Note: the PDK is modified. The flow below ran on IHP SG13G2 with a modified .lib file, in which the cells' delays, pin capacitances and power were randomly rescaled. The results are therefore not those of the original IHP SG13G2. The other PDK files (.lef, .gds, wire RC) are unchanged.

### src/rtl/id_stage_pipe_if.sv
// rtl/id_stage_pipe_if.sv - fetch-side and EX-side handshake bundle of the queued ID stage
// ex_illegal exists only when ID_ILLEGAL_DET_EN is defined.
interface id_stage_pipe_if #(
    parameter int PC_WIDTH = 10
);
    logic                if_valid;
    logic                if_ready;
    logic [PC_WIDTH-1:0] if_pc;
    logic [31:0]         if_inst;

    logic                ex_valid;
    logic                ex_ready;
    logic [PC_WIDTH-1:0] ex_pc;
    logic [6:0]          ex_opcode;
    logic [2:0]          ex_funct3;
    logic [6:0]          ex_funct7;
    logic [31:0]         ex_imm;
    logic [31:0]         ex_rs1_data;
    logic [31:0]         ex_rs2_data;
    logic [4:0]          ex_rs1_addr;
    logic [4:0]          ex_rs2_addr;
    logic                ex_rd_we;
    logic [4:0]          ex_rd_addr;
`ifdef ID_ILLEGAL_DET_EN
    logic                ex_illegal;
`endif

    modport master (
        input  if_valid, if_pc, if_inst, ex_ready,
        output if_ready, ex_valid, ex_pc, ex_opcode, ex_funct3, ex_funct7, ex_imm,
               ex_rs1_data, ex_rs2_data, ex_rs1_addr, ex_rs2_addr, ex_rd_we, ex_rd_addr
`ifdef ID_ILLEGAL_DET_EN
        , output ex_illegal
`endif
    );

    modport slave (
        output if_valid, if_pc, if_inst, ex_ready,
        input  if_ready, ex_valid, ex_pc, ex_opcode, ex_funct3, ex_funct7, ex_imm,
               ex_rs1_data, ex_rs2_data, ex_rs1_addr, ex_rs2_addr, ex_rd_we, ex_rd_addr
`ifdef ID_ILLEGAL_DET_EN
        , input ex_illegal
`endif
    );
endinterface

### src/rtl/id_stage_pipe.sv
// rtl/id_stage_pipe.sv - queued RV32I decode stage with load-use stall and valid/ready ID/EX register
// Define ID_ILLEGAL_DET_EN to add ex_illegal and squash enables of illegal instructions.
module id_stage_pipe #(
    parameter int PC_WIDTH = 10,
    parameter int IQ_DEPTH = 4,
    parameter int CNT_W    = $clog2(IQ_DEPTH + 1)
) (
    input  logic                 clk,
    input  logic                 rst,
    id_stage_pipe_if.master      bus,
    input  logic                 flush,
    output logic                 rs1_re,
    output logic [4:0]           rs1_addr,
    input  logic [31:0]          rs1_data_i,
    output logic                 rs2_re,
    output logic [4:0]           rs2_addr,
    input  logic [31:0]          rs2_data_i,
    output logic [CNT_W-1:0]     iq_count
);
    localparam int PTR_W = $clog2(IQ_DEPTH);

    localparam logic [6:0] OPC_LUI    = 7'b0110111;
    localparam logic [6:0] OPC_AUIPC  = 7'b0010111;
    localparam logic [6:0] OPC_JAL    = 7'b1101111;
    localparam logic [6:0] OPC_JALR   = 7'b1100111;
    localparam logic [6:0] OPC_BRANCH = 7'b1100011;
    localparam logic [6:0] OPC_LOAD   = 7'b0000011;
    localparam logic [6:0] OPC_STORE  = 7'b0100011;
    localparam logic [6:0] OPC_OPIMM  = 7'b0010011;
    localparam logic [6:0] OPC_OP     = 7'b0110011;
    localparam logic [6:0] OPC_FENCE  = 7'b0001111;
    localparam logic [6:0] OPC_SYSTEM = 7'b1110011;

    logic [PC_WIDTH-1:0] iq_pc_q   [IQ_DEPTH];
    logic [31:0]         iq_inst_q [IQ_DEPTH];
    logic [PTR_W-1:0]    wr_ptr_q, wr_ptr_d;
    logic [PTR_W-1:0]    rd_ptr_q, rd_ptr_d;
    logic [CNT_W-1:0]    count_q, count_d;

    logic                full, head_valid, push, pop, advance, hazard;
    logic [31:0]         head_inst;
    logic [PC_WIDTH-1:0] head_pc;
    logic                dec_rs1_re, dec_rs2_re, dec_rd_we, dec_illegal;
    logic [31:0]         dec_imm;
    logic                rd_we;
    logic [4:0]          rd_addr;

    logic                ex_valid_q;
    logic [PC_WIDTH-1:0] ex_pc_q;
    logic [6:0]          ex_opcode_q, ex_funct7_q;
    logic [2:0]          ex_funct3_q;
    logic [31:0]         ex_imm_q, ex_rs1_data_q, ex_rs2_data_q;
    logic [4:0]          ex_rs1_addr_q, ex_rs2_addr_q, ex_rd_addr_q;
    logic                ex_rd_we_q;

    assign full       = (count_q == CNT_W'(IQ_DEPTH));
    assign head_valid = (count_q != '0);
    assign head_inst  = iq_inst_q[rd_ptr_q];
    assign head_pc    = iq_pc_q[rd_ptr_q];

    // if_ready deliberately ignores a same-cycle pop to keep it off the hazard path
    assign push    = bus.if_valid && !full && !flush;
    assign advance = !ex_valid_q || bus.ex_ready;
    assign pop     = head_valid && advance && !hazard && !flush;

    always_comb begin
        dec_rs1_re = 1'b0;
        dec_rs2_re = 1'b0;
        dec_rd_we  = 1'b0;
        dec_imm    = '0;
        case (head_inst[6:0])
            OPC_LUI, OPC_AUIPC: begin
                dec_imm   = {head_inst[31:12], 12'b0};
                dec_rd_we = 1'b1;
            end
            OPC_JAL: begin
                dec_imm   = {{11{head_inst[31]}}, head_inst[31], head_inst[19:12],
                             head_inst[20], head_inst[30:21], 1'b0};
                dec_rd_we = 1'b1;
            end
            OPC_JALR, OPC_LOAD: begin
                dec_imm    = {{20{head_inst[31]}}, head_inst[31:20]};
                dec_rs1_re = 1'b1;
                dec_rd_we  = 1'b1;
            end
            OPC_BRANCH: begin
                dec_imm    = {{19{head_inst[31]}}, head_inst[31], head_inst[7],
                              head_inst[30:25], head_inst[11:8], 1'b0};
                dec_rs1_re = 1'b1;
                dec_rs2_re = 1'b1;
            end
            OPC_STORE: begin
                dec_imm    = {{20{head_inst[31]}}, head_inst[31:25], head_inst[11:7]};
                dec_rs1_re = 1'b1;
                dec_rs2_re = 1'b1;
            end
            OPC_OPIMM: begin
                // shift-immediates carry shamt only; funct7 bits must not leak into imm
                if (head_inst[14:12] == 3'b001 || head_inst[14:12] == 3'b101)
                    dec_imm = {27'b0, head_inst[24:20]};
                else
                    dec_imm = {{20{head_inst[31]}}, head_inst[31:20]};
                dec_rs1_re = 1'b1;
                dec_rd_we  = 1'b1;
            end
            OPC_OP: begin
                dec_rs1_re = 1'b1;
                dec_rs2_re = 1'b1;
                dec_rd_we  = 1'b1;
            end
            default: ;
        endcase
    end

`ifdef ID_ILLEGAL_DET_EN
    always_comb begin
        dec_illegal = 1'b0;
        case (head_inst[6:0])
            OPC_LUI, OPC_AUIPC, OPC_JAL, OPC_JALR, OPC_BRANCH, OPC_LOAD,
            OPC_STORE, OPC_OPIMM, OPC_OP, OPC_FENCE, OPC_SYSTEM: ;
            default: dec_illegal = 1'b1;
        endcase
        if (head_inst[1:0] != 2'b11)
            dec_illegal = 1'b1;
        if ((head_inst[6:0] == OPC_OP ||
             (head_inst[6:0] == OPC_OPIMM && head_inst[14:12] == 3'b101)) &&
            head_inst[31:25] != 7'b0000000 && head_inst[31:25] != 7'b0100000)
            dec_illegal = 1'b1;
    end
`else
    assign dec_illegal = 1'b0;
`endif

    assign rs1_re   = head_valid && dec_rs1_re && !dec_illegal;
    assign rs2_re   = head_valid && dec_rs2_re && !dec_illegal;
    assign rd_we    = head_valid && dec_rd_we && !dec_illegal;
    assign rs1_addr = rs1_re ? head_inst[19:15] : 5'd0;
    assign rs2_addr = rs2_re ? head_inst[24:20] : 5'd0;
    assign rd_addr  = rd_we ? head_inst[11:7] : 5'd0;

    assign hazard = ex_valid_q && (ex_opcode_q == OPC_LOAD) && ex_rd_we_q && (ex_rd_addr_q != 5'd0) &&
                    ((rs1_re && rs1_addr == ex_rd_addr_q) || (rs2_re && rs2_addr == ex_rd_addr_q));

    always_comb begin
        wr_ptr_d = wr_ptr_q;
        rd_ptr_d = rd_ptr_q;
        count_d  = count_q;
        if (flush) begin
            wr_ptr_d = '0;
            rd_ptr_d = '0;
            count_d  = '0;
        end else begin
            if (push)
                wr_ptr_d = wr_ptr_q + PTR_W'(1);
            if (pop)
                rd_ptr_d = rd_ptr_q + PTR_W'(1);
            count_d = count_q + CNT_W'(push) - CNT_W'(pop);
        end
    end

    always_ff @(posedge clk) begin
        if (push) begin
            iq_pc_q[wr_ptr_q]   <= bus.if_pc;
            iq_inst_q[wr_ptr_q] <= bus.if_inst;
        end
    end

    always_ff @(posedge clk) begin
        if (rst) begin
            wr_ptr_q      <= '0;
            rd_ptr_q      <= '0;
            count_q       <= '0;
            ex_valid_q    <= 1'b0;
            ex_pc_q       <= '0;
            ex_opcode_q   <= '0;
            ex_funct3_q   <= '0;
            ex_funct7_q   <= '0;
            ex_imm_q      <= '0;
            ex_rs1_data_q <= '0;
            ex_rs2_data_q <= '0;
            ex_rs1_addr_q <= '0;
            ex_rs2_addr_q <= '0;
            ex_rd_we_q    <= 1'b0;
            ex_rd_addr_q  <= '0;
        end else begin
            wr_ptr_q <= wr_ptr_d;
            rd_ptr_q <= rd_ptr_d;
            count_q  <= count_d;
            if (flush) begin
                ex_valid_q <= 1'b0;
            end else if (pop) begin
                ex_valid_q    <= 1'b1;
                ex_pc_q       <= head_pc;
                ex_opcode_q   <= head_inst[6:0];
                ex_funct3_q   <= head_inst[14:12];
                ex_funct7_q   <= head_inst[31:25];
                ex_imm_q      <= dec_imm;
                ex_rs1_data_q <= rs1_data_i;
                ex_rs2_data_q <= rs2_data_i;
                ex_rs1_addr_q <= rs1_addr;
                ex_rs2_addr_q <= rs2_addr;
                ex_rd_we_q    <= rd_we;
                ex_rd_addr_q  <= rd_addr;
            end else if (advance) begin
                ex_valid_q <= 1'b0;
            end
        end
    end

`ifdef ID_ILLEGAL_DET_EN
    logic ex_illegal_q;

    always_ff @(posedge clk) begin
        if (rst)
            ex_illegal_q <= 1'b0;
        else if (!flush && pop)
            ex_illegal_q <= dec_illegal;
    end

    assign bus.ex_illegal = ex_illegal_q;
`endif

    assign bus.if_ready    = !full;
    assign bus.ex_valid    = ex_valid_q;
    assign bus.ex_pc       = ex_pc_q;
    assign bus.ex_opcode   = ex_opcode_q;
    assign bus.ex_funct3   = ex_funct3_q;
    assign bus.ex_funct7   = ex_funct7_q;
    assign bus.ex_imm      = ex_imm_q;
    assign bus.ex_rs1_data = ex_rs1_data_q;
    assign bus.ex_rs2_data = ex_rs2_data_q;
    assign bus.ex_rs1_addr = ex_rs1_addr_q;
    assign bus.ex_rs2_addr = ex_rs2_addr_q;
    assign bus.ex_rd_we    = ex_rd_we_q;
    assign bus.ex_rd_addr  = ex_rd_addr_q;
    assign iq_count        = count_q;
endmodule

### src/flat_wrapper.sv
// flat-port wrapper written by rule: the top's interface ports become plain ports
module id_stage_pipe_flat 
#(
    parameter int PC_WIDTH = 10,
    parameter int IQ_DEPTH = 4,
    parameter int CNT_W    = $clog2(IQ_DEPTH + 1)
)
  (clk, rst, flush, rs1_re, rs1_addr, rs1_data_i, rs2_re, rs2_addr, rs2_data_i, iq_count, bus_if_valid, bus_if_pc, bus_if_inst, bus_ex_ready, bus_if_ready, bus_ex_valid, bus_ex_pc, bus_ex_opcode, bus_ex_funct3, bus_ex_funct7, bus_ex_imm, bus_ex_rs1_data, bus_ex_rs2_data, bus_ex_rs1_addr, bus_ex_rs2_addr, bus_ex_rd_we, bus_ex_rd_addr);
  id_stage_pipe_if #(.PC_WIDTH(PC_WIDTH)) bus_i ();
  input  logic clk;
  input  logic rst;
  input  logic flush;
  output logic rs1_re;
  output logic [4:0] rs1_addr;
  input  logic [31:0] rs1_data_i;
  output logic rs2_re;
  output logic [4:0] rs2_addr;
  input  logic [31:0] rs2_data_i;
  output logic [CNT_W-1:0] iq_count;
  input wire logic [$bits(bus_i.if_valid)-1:0] bus_if_valid;
  input wire logic [$bits(bus_i.if_pc)-1:0] bus_if_pc;
  input wire logic [$bits(bus_i.if_inst)-1:0] bus_if_inst;
  input wire logic [$bits(bus_i.ex_ready)-1:0] bus_ex_ready;
  output wire logic [$bits(bus_i.if_ready)-1:0] bus_if_ready;
  output wire logic [$bits(bus_i.ex_valid)-1:0] bus_ex_valid;
  output wire logic [$bits(bus_i.ex_pc)-1:0] bus_ex_pc;
  output wire logic [$bits(bus_i.ex_opcode)-1:0] bus_ex_opcode;
  output wire logic [$bits(bus_i.ex_funct3)-1:0] bus_ex_funct3;
  output wire logic [$bits(bus_i.ex_funct7)-1:0] bus_ex_funct7;
  output wire logic [$bits(bus_i.ex_imm)-1:0] bus_ex_imm;
  output wire logic [$bits(bus_i.ex_rs1_data)-1:0] bus_ex_rs1_data;
  output wire logic [$bits(bus_i.ex_rs2_data)-1:0] bus_ex_rs2_data;
  output wire logic [$bits(bus_i.ex_rs1_addr)-1:0] bus_ex_rs1_addr;
  output wire logic [$bits(bus_i.ex_rs2_addr)-1:0] bus_ex_rs2_addr;
  output wire logic [$bits(bus_i.ex_rd_we)-1:0] bus_ex_rd_we;
  output wire logic [$bits(bus_i.ex_rd_addr)-1:0] bus_ex_rd_addr;
  assign bus_i.if_valid = bus_if_valid;
  assign bus_i.if_pc = bus_if_pc;
  assign bus_i.if_inst = bus_if_inst;
  assign bus_i.ex_ready = bus_ex_ready;
  assign bus_if_ready = bus_i.if_ready;
  assign bus_ex_valid = bus_i.ex_valid;
  assign bus_ex_pc = bus_i.ex_pc;
  assign bus_ex_opcode = bus_i.ex_opcode;
  assign bus_ex_funct3 = bus_i.ex_funct3;
  assign bus_ex_funct7 = bus_i.ex_funct7;
  assign bus_ex_imm = bus_i.ex_imm;
  assign bus_ex_rs1_data = bus_i.ex_rs1_data;
  assign bus_ex_rs2_data = bus_i.ex_rs2_data;
  assign bus_ex_rs1_addr = bus_i.ex_rs1_addr;
  assign bus_ex_rs2_addr = bus_i.ex_rs2_addr;
  assign bus_ex_rd_we = bus_i.ex_rd_we;
  assign bus_ex_rd_addr = bus_i.ex_rd_addr;
  id_stage_pipe #(.PC_WIDTH(PC_WIDTH), .IQ_DEPTH(IQ_DEPTH), .CNT_W(CNT_W)) u_core (.clk(clk), .rst(rst), .bus(bus_i), .flush(flush), .rs1_re(rs1_re), .rs1_addr(rs1_addr), .rs1_data_i(rs1_data_i), .rs2_re(rs2_re), .rs2_addr(rs2_addr), .rs2_data_i(rs2_data_i), .iq_count(iq_count));
endmodule
### config.mk
export PLATFORM = ihp-sg13g2
export DESIGN_NAME = id_stage_pipe_flat
export DESIGN_NICKNAME = d
export VERILOG_FILES = /design/src/rtl/id_stage_pipe_if.sv /design/src/rtl/id_stage_pipe.sv /design/src/flat_wrapper.sv
export SDC_FILE = /design/constraint.sdc
export NUM_CORES = 1
export LEC_CHECK = 0
export ABC_AREA = 1
export ABC_CLOCK_PERIOD_IN_PS = 3900
export BUFFER_PORTS_ARGS = -buffer_cell sg13g2_buf_2
export CORE_ASPECT_RATIO = 0.9
export CORE_MARGIN = 17
export CORE_UTILIZATION = 40
export DETAILED_ROUTE_END_ITERATION = 12
export LIB_FILES = /design/modified/sg13g2_stdcell_typ_1p20V_25C.lib
export REMOVE_ABC_BUFFERS = 1
export SETUP_SLACK_MARGIN = 0.4
export SLEW_MARGIN = 20
export SYNTH_ARGS = -nofsm -noshare
export SYNTH_HDL_FRONTEND = slang
export SYNTH_SLANG_ARGS = --single-unit
export TNS_END_PERCENT = 100
### constraint.sdc
create_clock -name clk -period 3.9 [get_ports clk]
set_input_delay 0.195 -clock clk [delete_from_list [all_inputs] [get_ports clk]]
set_output_delay 0.195 -clock clk [all_outputs]
set_load 0.005 [all_outputs]
### ihp-sg13g2_excerpts/config.mk
# Some lines of ihp-sg13g2/config.mk
# A value set with ?= is a default, which the design's own settings replace.
export DONT_USE_CELLS += \
sg13g2_lgcp_1 \
sg13g2_sighold \
sg13g2_slgcp_1 \
sg13g2_dfrbp_2
export IO_PLACER_V ?= Metal2
export IO_PLACER_H ?= Metal3
export CORE_MARGIN ?= 17.5
export PLACE_DENSITY ?= 0.65
export MIN_ROUTING_LAYER    ?= Metal2
export MAX_ROUTING_LAYER    ?= Metal5
### ihp-sg13g2_excerpts/tech.lef
# Some lines of ihp-sg13g2/lef/sg13g2_tech.lef
LAYER Metal2
  TYPE ROUTING ;
  DIRECTION VERTICAL ;
  PITCH 0.48 ;
  WIDTH 0.20 ;
END Metal2
LAYER Metal3
  TYPE ROUTING ;
  DIRECTION HORIZONTAL ;
  PITCH 0.42 ;
  WIDTH 0.20 ;
END Metal3
LAYER Metal4
  TYPE ROUTING ;
  DIRECTION VERTICAL ;
  PITCH 0.48 ;
  WIDTH 0.20 ;
END Metal4
LAYER Metal5
  TYPE ROUTING ;
  DIRECTION HORIZONTAL ;
  PITCH 0.42 ;
  WIDTH 0.20 ;
END Metal5
# Some lines of ihp-sg13g2/lef/sg13g2_stdcell.lef
SITE CoreSite
  CLASS CORE ;
  SIZE 0.48 BY 3.78 ;
END CoreSite
### ihp-sg13g2_excerpts/setRC.tcl
# Some lines of ihp-sg13g2/setRC.tcl
# kohm/um and pF/um, for estimates until the routed wires are extracted.
set_layer_rc -layer Metal2 -resistance 2.53519E-03 -capacitance 1.69121E-04
set_layer_rc -layer Metal3 -resistance 1.54329E-03 -capacitance 1.82832E-04
set_layer_rc -layer Metal4 -resistance 6.31424E-04 -capacitance 1.66454E-04
set_layer_rc -layer Metal5 -resistance 6.84051E-04 -capacitance 8.57431E-05
set_wire_rc -signal -resistance 2.07259E-03 -capacitance 1.73072E-04
set_wire_rc -clock -resistance 2.48603E-03 -capacitance 1.44812E-04
### ihp-sg13g2_excerpts/modified/cells.lib
/* modified .lib (not the original values) */
/* An excerpt, not the whole library; the values are the modified ones that the flow read. Cells:
   for some kinds of gate, the type with the most instances after synthesis of the first run. Some
   cells of the worst setup path after synthesis of the first run are included. Delay tables are
   given for some arcs of that path, cut to the rows and columns near its slews and loads. Further
   tables are examples, with their first few index points only. Everything else is left out. */
/* /design/modified/sg13g2_stdcell_typ_1p20V_25C.lib (modified) */
library (sg13g2_stdcell_typ_1p20V_25C) {
  delay_model : table_lookup;
  capacitive_load_unit (1,pf);
  leakage_power_unit : "1pW";
  time_unit : "1ns";
  voltage_unit : "1V";
  input_threshold_pct_fall : 50;
  input_threshold_pct_rise : 50;
  nom_voltage : 1.2;
  output_threshold_pct_fall : 50;
  output_threshold_pct_rise : 50;
  slew_lower_threshold_pct_fall : 20;
  slew_lower_threshold_pct_rise : 20;
  slew_upper_threshold_pct_fall : 80;
  slew_upper_threshold_pct_rise : 80;
  power_lut_template (POWER_7x7ds1) {
    variable_1 : input_transition_time;
    variable_2 : total_output_net_capacitance;
  }
  lu_table_template (TIMING_DELAY_7x7ds1) {
    variable_1 : input_net_transition;
    variable_2 : total_output_net_capacitance;
  }
  power_lut_template (passive_POWER_7x1ds1) {
    variable_1 : input_transition_time;
  }
  cell (sg13g2_a21oi_1) {
    area : 9.072;
    cell_leakage_power : 59.528;
    pin (Y) {
      direction : "output";
      function : "!((A1*A2)+B1)";
      max_capacitance : 0.3;
      internal_power () {
        related_pin : "B1";
        rise_power (POWER_7x7ds1) {
          index_1 ("0.0186, 0.0966");
          index_2 ("0.001, 0.0234, 0.039");
          values ( \
            "0.00374813, 0.00449596, 0.00442697", \
            "0.00364878, 0.00408002, 0.00416029" \
          );
        }
      }
    }
    pin (A1) {
      direction : "input";
      capacitance : 0.00289336;
    }
    pin (A2) {
      direction : "input";
      capacitance : 0.00292751;
    }
    pin (B1) {
      direction : "input";
      capacitance : 0.00276316;
    }
  }
  cell (sg13g2_a21oi_2) {
    area : 14.5152;
    pin (Y) {
      direction : "output";
      function : "!((A1*A2)+B1)";
      max_capacitance : 0.6;
      timing () {
        related_pin : "A2";
        timing_sense : negative_unate;
        timing_type : combinational;
        cell_fall (TIMING_DELAY_7x7ds1) {
          index_1 ("0.0186, 0.0966");
          index_2 ("0.001, 0.0468, 0.078");
          values ( \
            "0.0260641, 0.088272, 0.129322", \
            "0.0439683, 0.1122, 0.153575" \
          );
        }
      }
    }
    pin (A1) {
      direction : "input";
      capacitance : 0.00558052;
    }
    pin (A2) {
      direction : "input";
      capacitance : 0.00583707;
    }
    pin (B1) {
      direction : "input";
      capacitance : 0.00541451;
    }
  }
  cell (sg13g2_and2_1) {
    area : 9.072;
    cell_leakage_power : 108.712;
    pin (X) {
      direction : "output";
      function : "(A*B)";
      max_capacitance : 0.3;
      timing () {
        related_pin : "A";
        timing_sense : positive_unate;
        timing_type : combinational;
        cell_rise (TIMING_DELAY_7x7ds1) {
          index_1 ("0.0186, 0.0966");
          index_2 ("0.001, 0.0234");
          values ( \
            "0.0464082, 0.0945574", \
            "0.068941, 0.117772" \
          );
        }
      }
    }
    pin (A) {
      direction : "input";
      capacitance : 0.00246628;
    }
    pin (B) {
      direction : "input";
      capacitance : 0.00246004;
    }
  }
  cell (sg13g2_buf_1) {
    area : 7.2576;
    cell_leakage_power : 62.8807;
    pin (X) {
      direction : "output";
      function : "A";
      max_capacitance : 0.3;
    }
    pin (A) {
      direction : "input";
      capacitance : 0.00208232;
    }
  }
  cell (sg13g2_buf_16) {
    area : 45.36;
    pin (X) {
      direction : "output";
      function : "A";
      max_capacitance : 4.8;
      timing () {
        related_pin : "A";
        timing_sense : positive_unate;
        timing_type : combinational;
        cell_fall (TIMING_DELAY_7x7ds1) {
          index_1 ("0.0186, 0.0966");
          index_2 ("0.001, 0.3744");
          values ( \
            "0.0669103, 0.137334", \
            "0.106166, 0.177961" \
          );
        }
      }
    }
    pin (A) {
      direction : "input";
      capacitance : 0.0156859;
    }
  }
  cell (sg13g2_dfrbpq_1) {
    area : 48.9888;
    cell_leakage_power : 479.885;
    pin (Q) {
      direction : "output";
      function : "IQ";
      max_capacitance : 0.3;
      timing () {
        related_pin : "CLK";
        timing_sense : non_unate;
        timing_type : rising_edge;
        cell_rise (TIMING_DELAY_7x7ds1) {
          index_1 ("0.0186, 0.0966");
          index_2 ("0.001, 0.0234");
          values ( \
            "0.110982, 0.157305", \
            "0.137657, 0.184388" \
          );
        }
      }
    }
    pin (CLK) {
      direction : "input";
      capacitance : 0.00210496;
      internal_power () {
        rise_power (passive_POWER_7x1ds1) {
          index_1 ("0.0186, 0.0966, 0.174");
          values ( \
            "0.0180063, 0.0173766, 0.0174196" \
          );
        }
      }
    }
    pin (D) {
      direction : "input";
      capacitance : 0.00107891;
    }
    pin (RESET_B) {
      direction : "input";
      capacitance : 0.00386586;
    }
    ff (IQ,IQN) {
      clear : "RESET_B'";
      clocked_on : "CLK";
      next_state : "D";
    }
  }
  cell (sg13g2_inv_1) {
    area : 5.4432;
    cell_leakage_power : 44.7323;
    pin (Y) {
      direction : "output";
      function : "!(A)";
      max_capacitance : 0.3;
    }
    pin (A) {
      direction : "input";
      capacitance : 0.00203589;
    }
  }
  cell (sg13g2_inv_8) {
    area : 18.144;
    pin (Y) {
      direction : "output";
      function : "!(A)";
      max_capacitance : 2.4;
      timing () {
        related_pin : "A";
        timing_sense : negative_unate;
        timing_type : combinational;
        cell_fall (TIMING_DELAY_7x7ds1) {
          index_1 ("0.0186, 0.0966");
          index_2 ("0.001, 0.1872, 0.312");
          values ( \
            "0.0160965, 0.0730375, 0.108217", \
            "0.0313956, 0.119065, 0.157478" \
          );
        }
      }
    }
    pin (A) {
      direction : "input";
      capacitance : 0.01594;
    }
  }
  cell (sg13g2_nand2_1) {
    area : 7.2576;
    cell_leakage_power : 38.1854;
    pin (Y) {
      direction : "output";
      function : "!(A*B)";
      max_capacitance : 0.3;
      timing () {
        related_pin : "A";
        timing_sense : negative_unate;
        timing_type : combinational;
        cell_rise (TIMING_DELAY_7x7ds1) {
          index_1 ("0.0186, 0.0966");
          index_2 ("0.001, 0.0234, 0.039");
          values ( \
            "0.0188559, 0.072094, 0.10798", \
            "0.0362756, 0.107496, 0.144662" \
          );
        }
      }
    }
    pin (A) {
      direction : "input";
      capacitance : 0.00245304;
    }
    pin (B) {
      direction : "input";
      capacitance : 0.0025314;
    }
  }
  cell (sg13g2_nor2_1) {
    area : 7.2576;
    cell_leakage_power : 44.7787;
    pin (Y) {
      direction : "output";
      function : "!(A+B)";
      max_capacitance : 0.3;
      internal_power () {
        related_pin : "B";
        rise_power (POWER_7x7ds1) {
          index_1 ("0.0186, 0.0966, 0.174");
          index_2 ("0.001, 0.0234");
          values ( \
            "0.00298437, 0.00354257", \
            "0.00287292, 0.00320416", \
            "0.00307879, 0.00317461" \
          );
        }
      }
    }
    pin (A) {
      direction : "input";
      capacitance : 0.00264539;
    }
    pin (B) {
      direction : "input";
      capacitance : 0.00253958;
    }
  }
  cell (sg13g2_nor3_1) {
    area : 9.072;
    pin (Y) {
      direction : "output";
      function : "!(A+B+C)";
      max_capacitance : 0.3;
      timing () {
        related_pin : "B";
        timing_sense : negative_unate;
        timing_type : combinational;
        cell_rise (TIMING_DELAY_7x7ds1) {
          index_1 ("0.0186, 0.0966, 0.174");
          index_2 ("0.001, 0.0234");
          values ( \
            "0.0477903, 0.181011", \
            "0.0646435, 0.200259", \
            "0.0753234, 0.217839" \
          );
        }
      }
    }
    pin (A) {
      direction : "input";
      capacitance : 0.00261955;
    }
    pin (B) {
      direction : "input";
      capacitance : 0.00262937;
    }
    pin (C) {
      direction : "input";
      capacitance : 0.00252192;
    }
  }
  cell (sg13g2_o21ai_1) {
    area : 9.072;
    cell_leakage_power : 105.111;
    pin (Y) {
      direction : "output";
      function : "!((A1+A2)*B1)";
      max_capacitance : 0.3;
      timing () {
        related_pin : "A1";
        timing_sense : negative_unate;
        timing_type : combinational;
        cell_rise (TIMING_DELAY_7x7ds1) {
          index_1 ("0.0186, 0.0966, 0.174");
          index_2 ("0.001, 0.0234, 0.039");
          values ( \
            "0.0641678, 0.214682, 0.317745", \
            "0.0915344, 0.245791, 0.349125", \
            "0.109329, 0.272414, 0.376127" \
          );
        }
      }
    }
    pin (A1) {
      direction : "input";
      capacitance : 0.0028321;
    }
    pin (A2) {
      direction : "input";
      capacitance : 0.0028061;
    }
    pin (B1) {
      direction : "input";
      capacitance : 0.00269609;
    }
  }
  cell (sg13g2_tiehi) {
    area : 7.2576;
    cell_leakage_power : 43.5496;
    pin (L_HI) {
      direction : "output";
      function : "1";
    }
  }
  cell (sg13g2_xnor2_1) {
    area : 14.5152;
    cell_leakage_power : 159.709;
    pin (Y) {
      direction : "output";
      function : "!(A^B)";
      max_capacitance : 0.3;
      timing () {
        related_pin : "A";
        timing_sense : non_unate;
        timing_type : combinational;
        cell_rise (TIMING_DELAY_7x7ds1) {
          index_1 ("0.0186, 0.0966");
          index_2 ("0.001, 0.0234, 0.039");
          values ( \
            "0.0516763, 0.177094, 0.26253", \
            "0.0778409, 0.207654, 0.293435" \
          );
        }
      }
    }
    pin (A) {
      direction : "input";
      capacitance : 0.00410391;
    }
    pin (B) {
      direction : "input";
      capacitance : 0.00371447;
    }
  }
}
The following results are with the modified .lib, not the original.
* Cells and area after synthesis of the first run, for the excerpt's cell types
** Instances and area
- nor2_1 :: count 443, total area 3215.1 µm²
- dfrbpq_1 :: count 317, total area 15529.4 µm²
- a21oi_1 :: count 272, total area 2467.6 µm²
- nor3_1 :: count 98, total area 889.1 µm²
- nand2_1 :: count 84, total area 609.6 µm²
- inv_1 :: count 78, total area 424.6 µm²
- buf_1 :: count 72, total area 522.5 µm²
- o21ai_1 :: count 13, total area 117.9 µm²
- xnor2_1 :: count 6, total area 87.1 µm²
- buf_16 :: count 4, total area 181.4 µm²
- a21oi_2 :: count 3, total area 43.5 µm²
- inv_8 :: count 1, total area 18.1 µm²
- and2_1 :: count 1, total area 9.1 µm²
- tiehi :: count 1, total area 7.3 µm²
- other types (19) :: count 213, total area 2972.6 µm²
- all cells :: count 1606, total area 27095.0 µm²

* Worst setup path after synthesis of the first run, arc by arc
Ideal clock, no wire load.
** Launch
- Path type :: register -> register
- Clock arrival at the launching flip-flop :: 0.0000 ns
** Arcs
- dfrbpq_1 :: pins CLK->Q, transitions rise->rise, input transition 0.0000 ns, output load 0.0080 pF, cell delay 0.1191 ns
- buf_8 :: pins A->X, transitions rise->rise, input transition 0.0313 ns, output load 0.0399 pF, cell delay 0.0819 ns
- inv_8 :: pins A->Y, transitions rise->fall, input transition 0.0357 ns, output load 0.0179 pF, cell delay 0.0252 ns
- buf_8 :: pins A->X, transitions fall->fall, input transition 0.0163 ns, output load 0.0280 pF, cell delay 0.0757 ns
- a21oi_2 :: pins B1->Y, transitions fall->rise, input transition 0.0275 ns, output load 0.0030 pF, cell delay 0.0314 ns
- a22oi_1 :: pins A1->Y, transitions rise->fall, input transition 0.0255 ns, output load 0.0033 pF, cell delay 0.0365 ns
- buf_4 :: pins A->X, transitions fall->fall, input transition 0.0299 ns, output load 0.0149 pF, cell delay 0.0822 ns
- nor2_1 :: pins B->Y, transitions fall->rise, input transition 0.0285 ns, output load 0.0024 pF, cell delay 0.0312 ns
- nor2b_2 :: pins B_N->Y, transitions rise->rise, input transition 0.0278 ns, output load 0.0080 pF, cell delay 0.0695 ns
- buf_8 :: pins A->X, transitions rise->rise, input transition 0.0367 ns, output load 0.0201 pF, cell delay 0.0764 ns
- nor2_2 :: pins A->Y, transitions rise->fall, input transition 0.0258 ns, output load 0.0078 pF, cell delay 0.0232 ns
- buf_8 :: pins A->X, transitions fall->fall, input transition 0.0196 ns, output load 0.0285 pF, cell delay 0.0776 ns
- nor3_2 :: pins C->Y, transitions fall->rise, input transition 0.0278 ns, output load 0.0102 pF, cell delay 0.0609 ns
- nor2_1 :: pins B->Y, transitions rise->fall, input transition 0.0705 ns, output load 0.0026 pF, cell delay 0.0275 ns
- nor3_1 :: pins B->Y, transitions fall->rise, input transition 0.0175 ns, output load 0.0059 pF, cell delay 0.0768 ns
- a21oi_2 :: pins A2->Y, transitions rise->fall, input transition 0.0769 ns, output load 0.0048 pF, cell delay 0.0450 ns
- nor2b_2 :: pins A->Y, transitions fall->rise, input transition 0.0256 ns, output load 0.0077 pF, cell delay 0.0352 ns
- nor2b_2 :: pins A->Y, transitions rise->fall, input transition 0.0342 ns, output load 0.0156 pF, cell delay 0.0291 ns
- buf_8 :: pins A->X, transitions fall->fall, input transition 0.0281 ns, output load 0.0392 pF, cell delay 0.0859 ns
- buf_16 :: pins A->X, transitions fall->fall, input transition 0.0322 ns, output load 0.0458 pF, cell delay 0.0823 ns
- buf_8 :: pins A->X, transitions fall->fall, input transition 0.0264 ns, output load 0.0248 pF, cell delay 0.0797 ns
- nor2_1 :: pins B->Y, transitions fall->rise, input transition 0.0266 ns, output load 0.0050 pF, cell delay 0.0413 ns
- nor3_2 :: pins B->Y, transitions rise->fall, input transition 0.0408 ns, output load 0.0011 pF, cell delay 0.0226 ns
** End of the path
- Arrival time :: 1.3164 ns
- Data required time :: 3.8125 ns
- Setup slack :: 2.4960 ns

The following results are with the modified .lib, not the original.
==> results of run 1 <==
logic make-up (layout without fill, tap and decap cells):
kind of cell,Yosys count,count (layout)
simple gates,721,721
compound gates,359,359
flops,317,317
buf+inv,201,617
xor+xnor,7,7
other cells,1,317
report_power, final:
| part | internal (W) | switching [W] |
|---|---|---|
| Sequential | 0.00788 | 0.000114 |
| Combinational | 0.000437 | 0.000395 |
| Clock | 0.00210 | 0.000841 |
area by class of cell:
class                           instances  area [sq um]
Fill cell                            3739         31700
Sequential cell                       317         15500
Multi-Input combinational cell       1087          9550
Timing Repair Buffer                  485          4580
Tie cell                              317          2300
Clock buffer                           50          2050
Inverter                               82           499
how the worst min path moves through the flow:
stage / startpoint / to / cells after the start
after floorplan: u_core.iq_inst_q[0][2]$_DFFE_PP_ / u_core.iq_inst_q[0][2]$_DFFE_PP_ / 2
after global placement: u_core.iq_inst_q[2][26]$_DFFE_PP_ / u_core.iq_inst_q[2][26]$_DFFE_PP_ / 2
after detailed placement: u_core.iq_inst_q[1][25]$_DFFE_PP_ / u_core.iq_inst_q[1][25]$_DFFE_PP_ / 2
after CTS: rs1_data_i[31] / u_core.bus.ex_rs1_data[31]$_SDFFE_PP0P_ / 3
after global routing: bus_if_inst[27] / u_core.iq_inst_q[3][27]$_DFFE_PP_ / 3
final: bus_if_pc[8] / u_core.iq_pc_q[2][8]$_DFFE_PP_ / 3
synthesized netlist by cell type (5+ instances only):
master,number
sg13g2_nor2b_2,5
sg13g2_a22oi_1,32
sg13g2_o21ai_1,13
sg13g2_dfrbpq_1,317
sg13g2_nor3_2,41
sg13g2_buf_8,25
sg13g2_a21o_1,26
sg13g2_nand2_1,84
sg13g2_nor4_1,5
sg13g2_xnor2_1,6
sg13g2_nor2_2,11
sg13g2_a21oi_1,272
sg13g2_nand2_2,7
sg13g2_nor3_1,98
sg13g2_inv_1,78
sg13g2_nor2_1,443
sg13g2_buf_4,10
sg13g2_buf_2,8
sg13g2_buf_1,72
sg13g2_nor2b_1,15
sg13g2_a221oi_1,13
through the flow:
step	setup slack [ns]	util	std cells	total power [W]	hold WS, ns
final	1.26	0.521	2338	0.0118	0.0516
after global routing	0.989	0.521	2338	0.0120	0.0105
after CTS	1.30	0.521	2336	0.0118	0.000960
after detailed placement	1.31	0.475	2225	0.00883	0.194
after global placement	1.39	0.475	2225	0.00881	0.193
after floorplan	1.07	-	1803	0.00849	0.185
routing by layer:
metal / routed length [microns] / up-vias / global-route usage / share of wire
Metal1: - / 6709 / - / -
Metal2: 31400 / 5775 / 0.207 / 0.52
Metal3: 27400 / 152 / 0.147 / 0.46
Metal4: 1070 / 0 / 0.000287 / 0.018
Metal5: 0 / - / 0 / 0
tightest hold or removal path: stages:
cell	delay [ns]
sg13g2_buf_2	0.06
sg13g2_inv_1	0.06
sg13g2_a21oi_1	0.04
state kept, by name, summed over array words and instances, names as in the netlist, 5 cells and up, named ones only:
name,flops
u_core.iq_inst_q,128
u_core.iq_pc_q,40
u_core.bus.ex_imm,32
u_core.bus.ex_rs1_data,32
u_core.bus.ex_rs2_data,32
u_core.bus.ex_pc,10
u_core.bus.ex_funct7,7
u_core.bus.ex_opcode,7
u_core.bus.ex_rd_addr,5
u_core.bus.ex_rs1_addr,5
u_core.bus.ex_rs2_addr,5
repair_timing:
| action | 4_1_cts | 5_1_grt |
|---|---|---|
| gates resized for setup | 0 | 0 |
| endpoints found under the hold margin | 61 | 2 |
| setup buffers | 0 | 0 |
| setup endpoints to repair | 0 | 0 |
| hold buffers | 61 | 2 |
==> parameters.txt, run 1 <==
Parameter                              Value

Status
  Status    finished clean

Drt
  DRC violations left    0
  WL final    59900 microns
  Iteration-0 DRC count of the detailed router    647
  Number of nets with antenna violations after routing    0
  Average detailed-routed wire length per instance    25.6 microns
  First-pass detailed-route iteration total    4
  Number of vias in the routed layout    12600
  Vias per cell    5.40

Yosys
  Main combinational cell family by area after synthesis    simple AND/OR/NAND/NOR gates
  Most area-hungry cell type in the Yosys netlist    sg13g2_dfrbpq_1
  Netlist Area Pre-Place    27100 sq um
  #FFs+latches synth    317
  Number of distinct library cell variants in the gate-level netlist after synthesis    33
  Proportion of synthesized area in mux cells    0
  Fraction of synthesized cell area in xor and xnor cells    0.00375
  Post-synth top area share    0.573
  Share of synthesized area occupied by flip-flops and latches    0.573
  Warnings from Yosys    1
  Post-synthesis compound-gate area fraction    0.129
  Synthesized area divided by synthesized cell count    16.9 sq um
  Top flip-flop cell by instance count after synthesis    sg13g2_dfrbpq_1
  Synth top area cells    sg13g2_dfrbpq_1, sg13g2_nor2_1, sg13g2_a21oi_1
  Synthesized-area fraction occupied by and/or/nand/nor cells    0.220
  Post-synthesis cell count    1606

Global routing
  Wire length of the first global-routing pass    90700 microns
  Antenna violations before repair    0
  Number of global-route vias before repair    13200
  GRT Total Usage    0.0874
  Global route overflow    0
  Largest net degree at the start of global routing    9

Critical path
  Family with the most delay on the worst path    buffers and inverters
  Kind of start point of the critical path    flip-flop
  Critical-path cell list    buf_1 > buf_1 > buf_1 > buf_1 > a21o_1 > a21oi_1 > a21oi_1 > xor2_1 > nor3_1 > nand4_1 > nor2_1 > a21oi_2 > nor2b_2 > nor2b_2 > buf_1 > buf_1 > buf_1 > buf_1 > buf_1 > buf_1 > nor2_1 > nor3_1
  Register-to-register setup slack    1.26 ns
  Crit path to    u_core.bus.ex_rs1_data[25]$_SDFFE_PP0P_
  Worst endpoint required time    4.13 ns
  Critical-path maximum fanout    8
  Critical path data arrival time    2.88 ns
  CP Buf/Inv Count    10
  Number of cell instances on the worst register-to-register path    22
  Start-to-end type of the worst setup path    flip-flop to flip-flop
  Cell occurring most often along the worst timing path    sg13g2_buf_1
  Crit Reg-Reg Endpoint    u_core.bus.ex_rs1_data[25]$_SDFFE_PP0P_
  Crit path capture type    flip-flop
  Library cell contributing the largest single delay on the critical path    sg13g2_dfrbpq_1
  Maximum cell stage delay along the critical path    0.22 ns
  Critical path depth    22

STA
  Final critical delay including setup and external delays    2.64 ns
  Crit share post-route    0.677
  Worst clock skew    0.00853 ns
  Final hold vios    0
  Normalized max-slew margin    0.893
  Final Setup Violations    0
  Transition time of the tightest slew-check pin    0.268 ns
  Aggregate negative setup slack    0 ns
  Achievable frequency    378 MHz
  Pins over their fanout limit    0
  RSZ-0062 raised after global routing    no
  Total count of max-transition violations in the final report    0

Placed design
  Input/output buffers    266
  Gpl congestion    0.478
  Half-perimeter wire length of the detailed placement result    46600 microns
  DP Area    31400 sq um

Clock tree
  Worst-Skew Late Latency    0.33 ns
  Depth of the CTS H-tree    3
  Sinks on Clock Net    317
  Clock buffer count from CTS    49
  Clock tree from TritonCTS    done
  Root buffer cell    sg13g2_buf_8
  Buffer depth of the longest clock path    3
  Clk pin slew, worst setup/hold paths    0.03 ns

Flow run
  Max capacitance violation total    0

Power
  Static leakage    1610 nW
  Worst supply voltage drop on vdd    5.96 mV
  Power per Cell Area    341 nW/um^2

Layout
  Final layout net count    2450
  Area of all placed cells without fillers    34500 sq um
  Layout-stage area growth over the synthesis result    27.3%
  Diode count    0
  Commonest cells after routing, fill and taps aside    sg13g2_nor2_1, sg13g2_dfrbpq_1, sg13g2_tiehi
  Leading cell type in the layout, fill and taps excluded    sg13g2_nor2_1
  Fraction of final layout cells with drive strength greater than 1    0.166

Die
  Total number of tap cells    0
  Core region area    66200 sq um
  FP Rows    64
  Die span in x    308 microns
  Floorplan die height    281 microns
  Total die area    86600 sq um
  I/O pins    267
  Initial Util    0.409

Hold path
  Worst hold path type    input pin to flip-flop
No activity file was read; power rests on OpenSTA's default activity.
==> run 2, diff against run 1 <==
--- a/config.mk
+++ b/config.mk
@@ -6,7 +6,7 @@
 export NUM_CORES = 1
 export LEC_CHECK = 0
 export ABC_AREA = 1
-export ABC_CLOCK_PERIOD_IN_PS = 3900
+export ABC_CLOCK_PERIOD_IN_PS = 2700
 export BUFFER_PORTS_ARGS = -buffer_cell sg13g2_buf_2
 export CORE_ASPECT_RATIO = 0.9
 export CORE_MARGIN = 17
==> constraint.sdc (replaced) <==
create_clock -name clk -period 2.7 [get_ports clk]
set_input_delay 0.135 -clock clk [delete_from_list [all_inputs] [get_ports clk]]
set_output_delay 0.135 -clock clk [all_outputs]
set_load 0.005 [all_outputs]
The following results are with the modified .lib, not the original.
==> run 2 against run 1 <==
  * Flip-flop and latch count unchanged
  * First-iteration DRC count fell by 8.7%
  * Global-route usage is 0.22 points higher
  * Largest cell class unchanged
  * Highest routed layer is now Metal5
==> parameters.txt, run 2 (synthesis results as in run 1) <==
Parameter                              Value

Status
  Status    finished clean

Layout
  Post-Route Utilization    0.533 (+0.0116)
  Leading cell type in the layout, fill and taps excluded    sg13g2_nor2_1
  Fraction of final layout cells with drive strength greater than 1    0.175 (+0.00846)
  Diode count    0 (unchanged)
  Final layout net count    2497 (+1.9%)
  Commonest cells after routing, fill and taps aside    sg13g2_nor2_1, sg13g2_tiehi, sg13g2_dfrbpq_1
  Number of flip-flops under the largest register name    128 (unchanged)
  Biggest register    u_core.iq_inst_q
  Leading registers by flop count    u_core.iq_inst_q: 128 flops, u_core.iq_pc_q: 40 flops
  Area of all placed cells without fillers    35300 sq um (+2.2%)
  Layout-stage area growth over the synthesis result    30.2%

Die
  Total die area    86600 sq um (unchanged)
  Core region area    66200 sq um (unchanged)
  Total number of tap cells    0 (unchanged)
  Die span in x    308 microns (unchanged)
  I/O pins    267 (unchanged)
  Initial Util    0.409 (unchanged)
  FP Rows    64 (unchanged)
  Floorplan die height    281 microns (unchanged)

Global routing
  Largest net degree at the start of global routing    9 (unchanged)
  Metal3 usage    0.149 (+0.00235)
  Global route overflow    0 (unchanged)
  GRT Total Usage    0.0895 (+0.00215)
  Grt Metal4 use    0 (-0.000287)
  Number of global-route vias before repair    13500 (+2.1%)
  Wire length of the first global-routing pass    93200 microns (+2.8%)
  Antenna violations before repair    0 (unchanged)
  Routing layer with the top usage in global route    Metal2
  Global-route Metal2 utilization    0.214 (+0.00695)

STA
  Final critical delay including setup and external delays    2.11 ns (-0.530 ns)
  Crit path setup slack, layout    0.587 ns (-0.670 ns)
  Normalized max-slew margin    0.867 (-0.0267)
  Final Setup Violations    0 (unchanged)
  Transition time of the tightest slew-check pin    0.335 ns (+0.0669 ns)
  Total count of max-transition violations in the final report    0 (unchanged)
  Crit share post-route    0.782 (+0.105)
  Final hold vios    0 (unchanged)
  Pins over their fanout limit    0 (unchanged)
  Achievable frequency    473 MHz (+25%)
  Worst clock skew    0.0127 ns (+0.00413 ns)
  RSZ-0062 raised after global routing    yes

Clock tree
  Post-CTS Setup Repair Bufs    0 (unchanged)
  Worst-Skew Late Latency    0.33 ns (about the same)
  Buffer depth of the longest clock path    3 (unchanged)
  Root buffer cell    sg13g2_buf_8
  Depth of the CTS H-tree    3 (unchanged)
  Clock buffer count from CTS    49 (unchanged)
  Clk pin slew, worst setup/hold paths    0.03 ns (about the same)
  Clock tree from TritonCTS    done
  Sinks on Clock Net    317 (unchanged)

Hold path
  Worst hold path type    input pin to flip-flop

Placed design
  Gpl congestion    0.481 (+0.65%)
  DP Area    31500 sq um (+0.22%)
  Dpl ws    0.364 ns (-0.948 ns)
  Input/output buffers    266 (unchanged)
  Half-perimeter wire length of the detailed placement result    46900 microns (+0.78%)

Critical path
  Worst endpoint required time    2.93 ns (-1.20 ns)
  Kind of start point of the critical path    flip-flop
  Critical path data arrival time    2.34 ns (-0.54 ns)
  Start-to-end type of the worst setup path    flip-flop to flip-flop
  Critical-path maximum fanout    8 (unchanged)
  Crit path capture type    flip-flop

Drt
  Vias per cell    5.37 (-0.57%)
  WL final    60900 microns (+1.7%)
  Iteration-0 DRC count of the detailed router    591 (-8.7%)
  DRC violations left    0 (unchanged)
  Average detailed-routed wire length per instance    25.5 microns (-0.27%)
  Number of nets with antenna violations after routing    0 (unchanged)
  Number of vias in the routed layout    12800 (+1.4%)
  First-pass detailed-route iteration total    4 (unchanged)

Power
  Static leakage    1580 nW (-1.7%)
  Power per Cell Area    484 nW/um^2 (+42%)
  Worst supply voltage drop on vdd    8.36 mV (+40%)

Flow run
  Max capacitance violation total    0 (unchanged)
## run 2: cell types whose count changed in the layout (fill, tap and decap cells not counted), sizes merged
cell | previous run | this run
dlygate4sd3 | 63 | 103
buf | 472 | 479
## run 2: final timing paths
path                                                     start                                       to  slack (ns)  cells past startpoint
worst max register to register                       flip-flop  u_core.bus.ex_rs1_data[11]$_SDFFE_PP0P_        0.59                     20
worst min-delay path                           bus_if_inst[11]        u_core.iq_inst_q[0][11]$_DFFE_PP_        0.02                      3
worst max-delay path                                 flip-flop  u_core.bus.ex_rs1_data[11]$_SDFFE_PP0P_        0.59                     20
worst min register to register  u_core.iq_pc_q[2][6]$_DFFE_PP_           u_core.iq_pc_q[2][6]$_DFFE_PP_        0.20                      2
## run 2: final cells by class
cell class                 instances  area (sq um)
fill                            3692         30900
sequential                       317         15500
multi-input combinational       1087          9550
timing repair buffer             532          5340
tie                              317          2300
clock buffer                      50          2050
inverter                          82           499
## run 2: per-layer routing
metal,vias to the layer above,part of all wire,wire (microns)
Metal1,6811,-,-
Metal2,5849,0.53,32400
Metal3,154,0.46,27700
Metal4,2,0.013,762
Metal5,-,0.000049,3
## run 2: power by group
group | internal (W) | switching [W] | total, W
Clock | 0.00304 | 0.00122 | 0.00426
Combinational | 0.000680 | 0.000582 | 0.00126
Sequential | 0.0114 | 0.000168 | 0.0116
## run 2: what timing repair did
item | CTS | global route
hold buffers | 101 | 2
setup endpoints to repair | 36 | 115
hold endpoints to repair | 202 | 4
resized for setup | 1 | 21
## run 2: per-stage QoR
step | hold slack, ns | total power, W | std cells | setup TNS, ns
CTS | 0.000244 | 0.0171 | 2383 | 0
floorplan | 0.172 | 0.0123 | 1803 | -2.74
global route | 0.00172 | 0.0175 | 2385 | 0
global placement | 0.192 | 0.0127 | 2232 | 0
detailed placement | 0.194 | 0.0128 | 2232 | 0
finish | 0.0188 | 0.0171 | 2385 | 0
## run 2: critical path: stages, from the launching register on
cell	delay, ns
sg13g2_dfrbpq_1	0.20
sg13g2_buf_1	0.15
sg13g2_buf_2	0.15
sg13g2_a21oi_1	0.03
sg13g2_a22oi_1	0.12
sg13g2_nand2_2	0.07
sg13g2_nor3_1	0.10
sg13g2_nor2_2	0.03
sg13g2_buf_1	0.15
sg13g2_nor3_2	0.08
sg13g2_nor2_1	0.04
sg13g2_nor2_2	0.03
sg13g2_nor2_2	0.02
sg13g2_a21oi_2	0.04
sg13g2_nor2b_2	0.03
sg13g2_nor2b_2	0.08
sg13g2_buf_1	0.19
sg13g2_buf_2	0.18
sg13g2_buf_1	0.18
sg13g2_nor2_1	0.05
sg13g2_nor3_1	0.07
==> run 3, diff against run 2 <==
--- a/config.mk
+++ b/config.mk
@@ -5,8 +5,8 @@
 export SDC_FILE = /design/constraint.sdc
 export NUM_CORES = 1
 export LEC_CHECK = 0
-export ABC_AREA = 1
-export ABC_CLOCK_PERIOD_IN_PS = 2700
+export ABC_AREA = 0
+export ABC_CLOCK_PERIOD_IN_PS = 2170
 export BUFFER_PORTS_ARGS = -buffer_cell sg13g2_buf_2
 export CORE_ASPECT_RATIO = 0.9
 export CORE_MARGIN = 17
==> constraint.sdc (replaced) <==
create_clock -name clk -period 2.17 [get_ports clk]
set_input_delay 0.1085 -clock clk [delete_from_list [all_inputs] [get_ports clk]]
set_output_delay 0.1085 -clock clk [all_outputs]
set_load 0.005 [all_outputs]
The following results are with the modified .lib, not the original.
==> run 3 against run 2 <==
  * First-iteration DRC count decreased by 17%
  * Global-route usage decreased by 0.16 points
  * Highest routed layer unchanged
  * Power increased by 19%
==> parameters.txt, run 3 <==
Parameter                              Value

Layout
  Leading registers by flop count    u_core.iq_inst_q: 128 flops, u_core.iq_pc_q: 40 flops
  Sequential cell area in the final layout    15500 sq um (unchanged)
  Count of fill cells added during filler insertion    3352 (-9.2%)
  Layout-stage area growth over the synthesis result    33.3%
  Commonest cells after routing, fill and taps aside    sg13g2_tiehi, sg13g2_dfrbpq_1, sg13g2_buf_2
  Final layout net count    2070 (-17%)
  Total area of multi-input combinational cells    9240 sq um (-3.2%)
  Number of flip-flops under the largest register name    128 (unchanged)
  Leading cell type in the layout, fill and taps excluded    sg13g2_tiehi
  Diode count    0 (unchanged)
  Post-Route Utilization    0.542 (+0.00921)
  Fraction of final layout cells with drive strength greater than 1    0.180 (+0.00544)
  Biggest register    u_core.iq_inst_q
  Post-route insts no fill    1958 (-18%)

Drt
  Average detailed-routed wire length per instance    29.5 microns (+16%)
  Vias per cell    5.46 (+1.6%)
  Routed length on Metal2    29300 microns (-9.7%)
  Number of nets with antenna violations after routing    0 (unchanged)
  WL final    57800 microns (-5.1%)
  DRC violations left    0 (unchanged)
  Number of vias in the routed layout    10700 (-17%)
  Metal4 wire len    760 microns (-0.26%)
  Iteration-0 DRC count of the detailed router    493 (-17%)
  DR WL Metal3    27700 microns (about the same)
  First-pass detailed-route iteration total    4 (unchanged)

Power
  Worst supply voltage drop on vdd    16.5 mV (+97%)
  Power per Cell Area    589 nW/um^2 (+22%)
  Static leakage    1530 nW (-2.9%)

Clock tree
  Sinks on Clock Net    317 (unchanged)
  Root buffer cell    sg13g2_buf_8
  Worst-Skew Late Latency    0.33 ns (about the same)
  Clk pin slew, worst setup/hold paths    0.03 ns (about the same)
  Clock tree from TritonCTS    done
  Clock buffer count from CTS    49 (unchanged)
  Depth of the CTS H-tree    3 (unchanged)
  Buffer depth of the longest clock path    3 (unchanged)

Placed design
  Half-perimeter wire length of the detailed placement result    44400 microns (-5.5%)
  Gpl congestion    0.495 (+2.9%)
  Dpl ws    0.316 ns (-0.0489 ns)
  Input/output buffers    266 (unchanged)
  Count of placed standard cells including taps    1797 (-19%)

STA
  Normalized max-slew margin    0.866 (-0.000893)
  RSZ-0062 raised after global routing    no
  Total count of max-transition violations in the final report    0 (unchanged)
  Final Setup Violations    0 (unchanged)
  Crit share post-route    0.768 (-0.0148)
  Transition time of the tightest slew-check pin    0.337 ns (+0.00224 ns)
  Worst clock skew    0.0125 ns (-0.000187 ns)
  Final critical delay including setup and external delays    1.67 ns (-0.447 ns)
  Achievable frequency    600 MHz (+27%)
  Pins over their fanout limit    0 (unchanged)
  Aggregate negative setup slack    0 ns (unchanged)
  Crit path setup slack, layout    0.504 ns (-0.0832 ns)
  Final hold vios    0 (unchanged)

Global routing
  Number of global-route vias before repair    11600 (-14%)
  Global route overflow    0 (unchanged)
  Largest net degree at the start of global routing    9 (unchanged)
  GRT Total Usage    0.0879 (-0.00161)
  Antenna violations before repair    0 (unchanged)
  Wire length of the first global-routing pass    85500 microns (-8.3%)

Yosys
  Leading cell type by number of instances after synthesis    sg13g2_dfrbpq_1
  Netlist Area Pre-Place    25900 sq um (-4.3%)
  Top flip-flop cell by instance count after synthesis    sg13g2_dfrbpq_1
  Fraction of synthesized cell area in xor and xnor cells    0.00784 (+0.00409)
  Synth top area cells    sg13g2_dfrbpq_1, sg13g2_mux2_1, sg13g2_nand2_1
  Synthesized area divided by synthesized cell count    22.0 sq um (+31%)
  #FFs+latches synth    317 (unchanged)
  Warnings from Yosys    1 (unchanged)
  Main combinational cell family by area after synthesis    multiplexers
  Post-synthesis compound-gate area fraction    0.0566 (-0.0724)
  Most area-hungry cell type in the Yosys netlist    sg13g2_dfrbpq_1
  Post-synth top area share    0.599 (+0.0257)
  Post-synthesis cell count    1177 (-27%)
  Synthesized-area fraction occupied by and/or/nand/nor cells    0.111 (-0.109)
  Share of synthesized area occupied by flip-flops and latches    0.599 (+0.0257)
  Number of distinct library cell variants in the gate-level netlist after synthesis    29 (-12%)
  Top cells by instance count after synthesis    sg13g2_dfrbpq_1, sg13g2_nand2_1, sg13g2_mux2_1
  Proportion of synthesized area in mux cells    0.181 (+0.181)

Critical path
  Critical path data arrival time    1.91 ns (-0.43 ns)
  Worst endpoint required time    2.41 ns (-0.52 ns)
  Start-to-end type of the worst setup path    flip-flop to flip-flop
  Critical-path maximum fanout    8 (unchanged)
  Crit path capture type    flip-flop
  Kind of start point of the critical path    flip-flop
  Number of cell instances on the worst register-to-register path    11 (-45%)
  Register-to-register setup slack    0.50 ns (-0.08 ns)
  Crit Reg-Reg Endpoint    u_core.bus.ex_pc[6]$_SDFFE_PP0P_

Hold path
  Hold-critical path depth    2 (-1)
  Start point of the worst hold path    u_core.bus.ex_imm[6]$_SDFFE_PP0P_
  Worst hold path type    flip-flop to flip-flop
  Worst hold path endpoint    u_core.bus.ex_imm[6]$_SDFFE_PP0P_

Die
  Total die area    83300 sq um (-3.8%)
  Floorplan die height    276 microns (-1.9%)
  Total number of tap cells    0 (unchanged)
  Core region area    63800 sq um (-3.6%)
  FP Rows    63 (-1.6%)
  Initial Util    0.407 (-0.00279)
  Die span in x    302 microns (-1.9%)
  I/O pins    267 (unchanged)

Flow run
  Max capacitance violation total    0 (unchanged)

Status
  Status    finished clean
==> run 3: cell count changes after synthesis, sizes merged, moves of 12 or more <==
cell,previous run,this run
a21o,26,0
a21oi,275,123
a22oi,32,3
and2,1,13
buf,119,95
inv,82,22
mux2,0,170
mux4,0,42
nand2,91,236
nand3,4,16
nor2,454,35
nor3,139,28
==> run 3: layout make-up <==
| type | instances | area share |
|---|---|---|
| Sequential cell | 317 | 0.449 |
| Multi-Input combinational cell | 742 | 0.267 |
| Timing Repair Buffer | 510 | 0.154 |
| Tie cell | 317 | 0.0665 |
| Clock buffer | 50 | 0.0593 |
| Inverter | 22 | 0.00346 |
==> run 3: logic make-up (layout without fill, tap and decap cells) <==
kind of cell | count (synthesis) | in the layout
AND/OR/NAND/NOR | 365 | 365
multiplexers | 212 | 212
buffers and inverters | 117 | 582
other | 1 | 317
AO/OA/AOI/OAI | 151 | 151
flip-flops | 317 | 317
XOR/XNOR | 14 | 14
==> run 3: critical path: stages, from the launching register on <==
cell and delay, ns:
sg13g2_dfrbpq_1 0.17, sg13g2_buf_2 0.18, sg13g2_mux4_1 0.14, sg13g2_xor2_1 0.11
sg13g2_nor4_1 0.19, sg13g2_nand3_1 0.11, sg13g2_nand3_1 0.11, sg13g2_buf_2 0.16
sg13g2_buf_4 0.15, sg13g2_buf_1 0.14, sg13g2_nand2_1 0.06, sg13g2_a21oi_1 0.05
==> run 3: worst max path at each step <==
stage / from / to / slack (ns) / cells past startpoint
finish: flip-flop / u_core.bus.ex_pc[6]$_SDFFE_PP0P_ / 0.50 / 11
global route: flip-flop / u_core.bus.ex_pc[6]$_SDFFE_PP0P_ / 0.40 / 11
CTS: flip-flop / u_core.bus.ex_pc[6]$_SDFFE_PP0P_ / 0.42 / 11
detailed placement: flip-flop / u_core.bus.ex_rs2_data[22]$_SDFFE_PP0P_ / 0.32 / 11
global placement: flip-flop / u_core.bus.ex_rs1_data[26]$_SDFFE_PP0P_ / 0.38 / 11
floorplan: flip-flop / u_core.bus.ex_imm[20]$_SDFFE_PP0P_ / -1.33 / 7
==> run 3: report_power, final <==
| part | total (W) | switching, W | internal [W] |
|---|---|---|---|
| sequential | 0.0139 | 0.000117 | 0.0138 |
| combinational | 0.00119 | 0.000439 | 0.000749 |
| clock | 0.00528 | 0.00150 | 0.00378 |
==> run 3: layer usage <==
layer   vias up  part of all wire  global-route usage
Metal1     5629                 -                   -
Metal2     4923              0.51               0.203
Metal3      139              0.48               0.152
Metal4        4             0.013            0.000302
Metal5        -           0.00040                   0
==> run 3: stage by stage <==
stage | hold slack (ns) | total power, W | cell area (sq um)
3_3_place_gp | 0.193 | 0.0150 | 30600
4_1_cts | 0.203 | 0.0204 | 34500
5_1_grt | 0.207 | 0.0207 | 34600
3_5_place_dp | 0.198 | 0.0150 | 30600
6_report | 0.201 | 0.0204 | 34600
2_1_floorplan | 0.143 | 0.0146 | 27200
==> run 3: repair_timing <==
action,in CTS,in global routing
hold buffers,110,0
pin swaps,0,1
gates resized for setup,16,9
setup buffers,0,1
hold endpoints to repair,235,0
endpoints found under the setup margin,99,114
gates cloned,0,0
